### src/rtl/mips_pipeline_param.sv
// 5-stage MIPS subset pipeline (add/sub/addi/lw/sw/beq/j). Unsupported encodings retire as NOPs.
// Define MIPS_FORWARDING_EN to forward EX/MEM and MEM/WB results into EX; otherwise RAW hazards stall in ID.
module mips_pipeline_param #(
    parameter int DATA_W = 32,
    parameter int ADDR_W = 10,
    parameter int NREGS  = 32
) (
    input  logic              clk,
    input  logic              rst,
    output logic [ADDR_W-1:0] imem_addr,
    input  logic [31:0]       imem_rdata,
    output logic [ADDR_W-1:0] dmem_addr,
    output logic [DATA_W-1:0] dmem_wdata,
    output logic              dmem_we,
    input  logic [DATA_W-1:0] dmem_rdata,
    output logic              wb_valid,
    output logic [4:0]        wb_reg,
    output logic [DATA_W-1:0] wb_data,
    output logic              stall
);
    localparam int         RW    = $clog2(NREGS);
    localparam logic [4:0] RMASK = 5'(NREGS - 1);

    logic [ADDR_W-1:0] pc;
    logic [31:0]       id_instr;
    logic [ADDR_W-1:0] id_pc;

    logic              ex_we, ex_lw, ex_sw, ex_beq, ex_sub, ex_imm_sel;
    logic [4:0]        ex_dest;
    logic [DATA_W-1:0] ex_a, ex_b, ex_imm;
    logic [ADDR_W-1:0] ex_pc;

    logic              mem_we, mem_lw, mem_sw;
    logic [4:0]        mem_dest;
    logic [DATA_W-1:0] mem_alu, mem_store;

    logic              wb_we;
    logic [4:0]        wb_dest;
    logic [DATA_W-1:0] wb_val;

    logic [DATA_W-1:0] rf [NREGS];

    logic [5:0]        op, funct;
    logic [4:0]        rs, rt, rd, d_dest;
    logic              d_add, d_sub, d_addi, d_lw, d_sw, d_beq, d_j;
    logic              use_rs, use_rt, d_we, hazard, taken, bubble;
    logic [DATA_W-1:0] rs_val, rt_val, d_imm;
    logic [DATA_W-1:0] op_a, op_b, ex_res, mem_res;
    logic [ADDR_W-1:0] beq_target;

    always_comb begin
        op     = id_instr[31:26];
        funct  = id_instr[5:0];
        rs     = id_instr[25:21] & RMASK;
        rt     = id_instr[20:16] & RMASK;
        rd     = id_instr[15:11] & RMASK;
        d_add  = (op == 6'h00) && (funct == 6'h20);
        d_sub  = (op == 6'h00) && (funct == 6'h22);
        d_addi = (op == 6'h08);
        d_lw   = (op == 6'h23);
        d_sw   = (op == 6'h2B);
        d_beq  = (op == 6'h04);
        d_j    = (op == 6'h02);
        d_dest = (d_add || d_sub) ? rd : rt;
        d_we   = (d_add || d_sub || d_addi || d_lw) && (d_dest != 5'd0);
        use_rs = (d_add || d_sub || d_addi || d_lw || d_sw || d_beq) && (rs != 5'd0);
        use_rt = (d_add || d_sub || d_sw || d_beq) && (rt != 5'd0);
        d_imm  = DATA_W'($signed(id_instr[15:0]));
        // Write-first read: the value retiring this cycle wins over the stale array entry.
        rs_val = (wb_we && wb_dest == rs) ? wb_val : rf[rs[RW-1:0]];
        rt_val = (wb_we && wb_dest == rt) ? wb_val : rf[rt[RW-1:0]];
    end

    assign mem_res = mem_lw ? dmem_rdata : mem_alu;

`ifdef MIPS_FORWARDING_EN
    logic [4:0] ex_rs, ex_rt;

    always_ff @(posedge clk) begin
        if (!rst) begin
            ex_rs <= '0;
            ex_rt <= '0;
        end else begin
            ex_rs <= rs;
            ex_rt <= rt;
        end
    end

    always_comb begin
        op_a = ex_a;
        if (mem_we && mem_dest == ex_rs)     op_a = mem_res;
        else if (wb_we && wb_dest == ex_rs)  op_a = wb_val;
        op_b = ex_b;
        if (mem_we && mem_dest == ex_rt)     op_b = mem_res;
        else if (wb_we && wb_dest == ex_rt)  op_b = wb_val;
        hazard = ex_lw && ex_we &&
                 ((use_rs && rs == ex_dest) || (use_rt && rt == ex_dest));
    end
`else
    always_comb begin
        op_a   = ex_a;
        op_b   = ex_b;
        hazard = (ex_we  && ((use_rs && rs == ex_dest)  || (use_rt && rt == ex_dest))) ||
                 (mem_we && ((use_rs && rs == mem_dest) || (use_rt && rt == mem_dest)));
    end
`endif

    always_comb begin
        ex_res     = ex_sub ? (op_a - op_b) : (ex_imm_sel ? (op_a + ex_imm) : (op_a + op_b));
        taken      = ex_beq && (op_a == op_b);
        beq_target = ex_pc + ADDR_W'(1) + ex_imm[ADDR_W-1:0];
        bubble     = taken || hazard;
    end

    always_ff @(posedge clk) begin
        if (!rst) begin
            pc         <= '0;
            id_instr   <= '0;
            id_pc      <= '0;
            ex_we      <= 1'b0;
            ex_lw      <= 1'b0;
            ex_sw      <= 1'b0;
            ex_beq     <= 1'b0;
            ex_sub     <= 1'b0;
            ex_imm_sel <= 1'b0;
            ex_dest    <= '0;
            ex_a       <= '0;
            ex_b       <= '0;
            ex_imm     <= '0;
            ex_pc      <= '0;
            mem_we     <= 1'b0;
            mem_lw     <= 1'b0;
            mem_sw     <= 1'b0;
            mem_dest   <= '0;
            mem_alu    <= '0;
            mem_store  <= '0;
            wb_we      <= 1'b0;
            wb_dest    <= '0;
            wb_val     <= '0;
        end else begin
            ex_we      <= d_we && !bubble;
            ex_lw      <= d_lw && !bubble;
            ex_sw      <= d_sw && !bubble;
            ex_beq     <= d_beq && !bubble;
            ex_sub     <= d_sub;
            ex_imm_sel <= d_addi || d_lw || d_sw;
            ex_dest    <= d_dest;
            ex_a       <= rs_val;
            ex_b       <= rt_val;
            ex_imm     <= d_imm;
            ex_pc      <= id_pc;

            mem_we     <= ex_we;
            mem_lw     <= ex_lw;
            mem_sw     <= ex_sw;
            mem_dest   <= ex_dest;
            mem_alu    <= ex_res;
            mem_store  <= op_b;

            wb_we      <= mem_we;
            wb_dest    <= mem_dest;
            wb_val     <= mem_res;

            // A taken beq in EX overrides both a stall and a j sitting in ID.
            if (taken) begin
                pc       <= beq_target;
                id_instr <= '0;
            end else if (!hazard) begin
                if (d_j) begin
                    pc       <= id_instr[ADDR_W-1:0];
                    id_instr <= '0;
                end else begin
                    pc       <= pc + ADDR_W'(1);
                    id_instr <= imem_rdata;
                    id_pc    <= pc;
                end
            end
        end
    end

    always_ff @(posedge clk) begin
        if (!rst) begin
            for (int i = 0; i < NREGS; i++) rf[i] <= '0;
        end else if (wb_we) begin
            rf[wb_dest[RW-1:0]] <= wb_val;
        end
    end

    assign imem_addr  = pc;
    assign dmem_addr  = mem_alu[ADDR_W-1:0];
    assign dmem_wdata = mem_store;
    assign dmem_we    = mem_sw && rst;
    assign wb_valid   = wb_we;
    assign wb_reg     = wb_dest;
    assign wb_data    = wb_val;
    assign stall      = hazard && !taken;
endmodule

### config.mk
export PLATFORM = asap7
export DESIGN_NAME = mips_pipeline_param
export DESIGN_NICKNAME = d
export VERILOG_FILES = /design/src/rtl/mips_pipeline_param.sv
export SDC_FILE = /design/constraint.sdc
export NUM_CORES = 2
export LEC_CHECK = 0
export BUFFER_PORTS_ARGS = -buffer_cell BUFx4_ASAP7_75t_R
export CAP_MARGIN = 40
export CORE_MARGIN = 1
export CORE_UTILIZATION = 65
export CORNER = TC
export CTS_BUF_LIST = BUFx2_ASAP7_75t_R
export DETAILED_ROUTE_END_ITERATION = 8
export PLACE_DENSITY = 0.84
export SLEW_MARGIN = 20
export SYNTH_ARGS = -nofsm -noshare
export SYNTH_HDL_FRONTEND = slang
export SYNTH_SLANG_ARGS = --single-unit
### constraint.sdc
# times in ps, capacitances in fF
create_clock -name clk -period 540 [get_ports clk]
set_input_delay 81 -clock clk [delete_from_list [all_inputs] [get_ports clk]]
set_output_delay 81 -clock clk [all_outputs]
set_load 5 [all_outputs]
### After elaboration in Yosys (flattened, before gate mapping)

Memory sizes are Yosys's and may differ from the RTL's. A register that Yosys moved wholly into a read port is not among the register bits.
Index checks and enable logic that the tools add are counted.

| operators by class | value |
|---|---|
| bitwise operators | 4 |
| reductions and logical operators | 42 |
| eq/ne operators | 13 |
| muxes and demuxes | 15 |
| add/subtract/negate cells | 6 |

Operator list:

| cell | number |
|---|---|
| two-way mux 32 bit | 5 |
| adder 32 bit | 2 |
| == test 32 bit | 1 |
| OR reduction 32 bit | 1 |
| subtractor 32 bit | 1 |
| two-way mux 10 bit | 3 |
| == test 6 bit (second input constant) | 4 |
| adder 10 x 1 -> 10 bit (second input constant) | 2 |
| == test 5 bit | 4 |
| logical AND 1 bit | 18 |
| nonzero test 5 bit | 3 |
| logical OR 1 bit | 13 |
| adder 10 bit | 1 |
| two-way mux 5 bit | 2 |
| == test 6 x 2 -> 1 bit (second input constant) | 1 |
| == test 6 x 3 -> 1 bit (second input constant) | 1 |
| == test 6 x 4 -> 1 bit (second input constant) | 1 |
| zero test 6 bit | 1 |
| two-way mux 1 bit | 5 |
| zero test 1 bit | 4 |
| NOT 1 bit | 4 |
| AND reduction 3 bit | 1 |
| inequality test 2 x 1 -> 1 bit (second input constant) | 1 |
| OR reduction 2 bit | 1 |

| storage, ports and cells | value |
|---|---|
| bits in writable memories | 1024 |
| logic and storage cells | 102 |
| memories | 1 |
| bits in registers | 199 |
| input bits | 66 |

Memory list:

| memory | depth | bits a word | rd ports | clocked after Yosys merged registers in | wr ports | line | RTL |
|---|---|---|---|---|---|---|---|
| rf | 32 | 32 | 2 | 2 | 32 | 41 | `logic [DATA_W-1:0] rf [NREGS];` |

### Depth between registers and ports, before layout

| depth | value |
|---|---|
| depth after elaboration | 15 |
| gate-level depth with buffers | 13 |
| gate-level depth less buffers | 11 |

### Least setup slack after synthesis

No wires, ideal clock.

| timing | value |
|---|---|
| kind | flip-flop to flip-flop |
| from | register ex_imm_sel |
| to | register mem_alu[22] |
| stages on the path, launching flop included | 14 |
| setup slack | 90.2 ps |
| required time | 519.8 ps |
| clock period less this slack | 449.8 ps |
| arrival time | 429.6 ps |
| setup time | 20.2 ps |
| buffers on the path | 3 |
| cell sequence | DFFHQNx1 BUFx6f BUFx4f AND2x2 AO211x2 FAx1 MAJx2 OA211x2 AO21x1 AO221x1 BUFx2 AO21x1 XOR2x2 OA211x2 |

| on the way | value |
|---|---|
| cells in the longest elaborated chain, start to end | 2 |

RTL lines:

| what | line | RTL |
|---|---|---|
| start: declaration | 28 | `logic ex_we, ex_lw, ex_sw, ex_beq, ex_sub, ex_imm_sel;` |
| start signal: assignment | 146 | `ex_imm_sel <= d_addi \|\| d_lw \|\| d_sw;` |
| two-way mux 32 bit (2 in a row) | 109 | `ex_res = ex_sub ? (op_a - op_b) : (ex_imm_sel ? (op_a + ex_imm) : (op_a + op_b));` |
| end signal: assignment | 157 | `mem_alu <= ex_res;` |
| end: declaration | 35 | `logic [DATA_W-1:0] mem_alu, mem_store;` |

Every way passes these cells.
A chain may end at the register's enable or synchronous reset.

### Worst setup path in the final report

| timing | value |
|---|---|
| from | register ex_b[22], read port of rf |
| to | output port stall |

| on the way | value |
|---|---|
| cells in the longest elaborated chain, start to end | 4 |

RTL lines:

| what | line | RTL |
|---|---|---|
| start: declaration | 30 | `logic [DATA_W-1:0] ex_a, ex_b, ex_imm;` |
| == test 32 bit | 110 | `taken = ex_beq && (op_a == op_b);` |
| logical AND 1 bit | 110 |  |
| zero test 1 bit | 196 | `assign stall = hazard && !taken;` |
| logical AND 1 bit | 196 |  |
| end: declaration | 19 | `output logic stall` |

Every way passes these cells.

==> results.toml <==
[clocking]
cts.sinks = 1287
root_buffer = "BUFx2"
clk_latency_ps = 180
cts.clk_slew.worst_paths_ps = 28
clock_path_buffers = 3
tritoncts = "built"
numCtsBuffers = 220
htreeDepth = 4

[global_route]
grt_max_degree = 121
grt_pass1_vias = 81400
grt_use_total_pct = 20.3
grt-ovfl-total = 0
grt_pass1_wl_um = 48200

[logic_synthesis]
synth_top_area_cell = "DFFHQNx1"
ys.flop_type = "DFFHQNx1"
yosys_warnings = 1
ys_top_cells_by_area = "DFFHQNx1 33%, AO21x1 12%, OAI21x1 11%"
synth_sequential_area_ratio_pct = 33.3
avgSynthCellArea_um2 = 0.122
syn_area_mm2 = 0.00113
synthCells = 9249
yosysMostFrequentCell = "AO21x1"
ys_top_cells_by_count = "1596 x AO21x1, 1287 x DFFHQNx1, 1141 x OR3x1, 1019 x OAI21x1, 991 x BUFx2"
async_reset_ff_share_pct = 0
syn-num-nets = 9318
yosysUniqueCellTypes = 47
ys_seq_elements = 1287
synth_top_area_share_pct = 33.3

[route]
wl_m3_um = 16100
drt-m2-wl_um = 9160
via_count = 93800
ant_nets = 0
drc_errors = 0
dr.pass1.iters = 6
wl_um = 33700
wl_per_cell_um = 3.43
wl_m4_um = 6770
drt_iter0_markers = 2712
top_layer_used = "M7"
vias_per_cell = 9.56

[layout]
area_growth_pct = 3.60
top_register = "rf"
largest_reg_flops = 1024
fin_nets = 9320
antenna_cells = 0
fillCellCount = 8372
layout-drive-gt1-share_pct = 37.0

[pwr]
leakagePower_nw = 1120
ir_drop_mv = 2.14
p_per_area_mw_per_mm2 = 5290

[floorplan]
die_h_um = 43.6
coreArea_mm2 = 0.00172
io_pins = 158
die_area_mm2 = 0.00190
die_x_um = 43.6
rows = 153
start_util_pct = 65.6

[worst_setup_path]
startpoint_type = "flip-flop"
path_max_fanout = 7
cp.buffers_inverters = 2
cp.required_ps = 459
worst_path_max_delay_cell = "DFFHQNx2"
slowest_delay_ps = 82
arrival_ps = 483
cpLargestDelayFamily = "simple AND/OR/NAND/NOR gates"
cp-end-kind = "output port"
critical_path_class = "reg -> out"
crit_chain = "XNOR2x2 > AND2x2 > AND3x1 > NAND2x1 > OR4x1 > INVx2 > NOR2x1 > BUFx6f"

[sta]
worst_pin_slew_ps = 263
report.final.slew_viol_count = 0
slew_headroom_pct = 17.7
period_share_pct = 104
layout_setup_ws_ps = -24.1
fin_skew_ps = 19.1
post-route-min-period_ps = 564
setup_viol = 1
fin_tns_setup_ps = -24.1
hold_viol = 0
grt_setup_unrepaired = "true"
fmax_mhz = 1770

[placed_design]
io_buffers = 157
post-place-ws_ps = 59.1
place_congestion = 0.653
dp_hpwl_um = 20700

[outcome]
status = "finished with violations"
violations = "setup timing"

[hold_path]
min_path_type = "in -> reg"

[flow_run]
cap_violations = 0
## layout by cell type (no fill, tap or decap), drive strengths merged, types with 7 or more instances in the layout
cell type | netlist | routed
AO21 | 1596 | 1596
DFFHQN | 1287 | 1287
OR3 | 1142 | 1142
BUF | 1012 | 1119
OAI21 | 1019 | 1019
AND2 | 937 | 937
OA211 | 681 | 681
INV | 267 | 336
OR2 | 287 | 287
NAND2 | 202 | 202
AND3 | 153 | 153
NOR2 | 114 | 114
XNOR2 | 114 | 114
OA21 | 86 | 86
NAND3 | 62 | 62
MAJ | 52 | 52
XOR2 | 33 | 33
AND4 | 32 | 32
AO221 | 27 | 27
AO22 | 19 | 19
OR4 | 18 | 18
AO32 | 15 | 15
AOI211 | 14 | 14
AOI21 | 13 | 13
NOR3 | 11 | 11
AO211 | 9 | 9
OA31 | 9 | 9
AND5 | 8 | 8
AO31 | 7 | 7
OAI22 | 7 | 7
## kinds of logic (layout without fill, tap and decap cells)
| group | after synthesis | in the layout | share of synthesized area, % |
|---|---|---|---|
| fa+ha+maj | 55 | 55 | 0.660 |
| simple gates | 2968 | 2968 | 23.7 |
| buf+inv | 1279 | 1456 | 7.63 |
| compound gates | 3513 | 3513 | 32.6 |
| flops | 1287 | 1287 | 33.3 |
| xor+xnor | 147 | 147 | 2.10 |
## worst reg2reg max path, stage delays in order (launching register included)
cell,delay (ps)
DFFHQNx3,103
INVx4,64
BUFx3,65
AO221x1,49
OR4x1,41
BUFx10,38
NAND3x2,114
OA211x2,38
## per-layer routing
metal	global-route usage [%]	vias to the layer above
M1	-	32600
M2	43.2	49400
M3	41.1	10400
M4	8.59	1321
M5	6.37	90
M6	0.0903	12
M7	0.0319	-
## final timing paths
check	from	to	slack [ps]	cells past startpoint
min reg2reg	ex_sw	mem_sw	49	1
max reg2reg	id_instr[16]	ex_b[12]	6	7
min	dmem_rdata[7]	wb_data[7]	20	7
max	ex_b[22]	stall	-24	8
## cell type report
cell class / instances / area, µm² / area share (%)
clock buffers: 327 / 23.8 / 2.04
inverters: 267 / 12.1 / 1.04
well taps: 383 / 11.2 / 0.957
multi-input cells: 6683 / 665 / 57.0
flip-flops and latches: 1287 / 376 / 32.3
clock inverters: 70 / 4.68 / 0.401
repair buffers: 792 / 73.5 / 6.30
## power by group
group / total (W) / internal [W] / switching, W
registers: 0.00292 / 0.00287 / 0.0000536
clock network: 0.00174 / 0.000634 / 0.00111
logic: 0.00151 / 0.000723 / 0.000788
## metrics by stage
stage	power (W)	hold WS (ps)	std cells	area, µm²	util [%]
detailed placement	0.00445	50.2	9045	1110	64.6
global placement	0.00444	49.5	9043	1110	64.5
global route	0.00628	0.0909	9809	1170	67.9
CTS	0.00609	0.358	9749	1160	67.6
floorplan	0.00424	48.9	9249	1130	-
finish	0.00617	20.5	9809	1170	67.9
## timing repair
action                     in CTS  in global routing
resized for setup              30                  2
hold buffers                  263                 55
hold endpoints to repair       91                 63
pin swaps                       9                  1
setup buffers                  44                  2
setup endpoints to repair       1                  3
No activity file was read; power rests on OpenSTA's default activity.
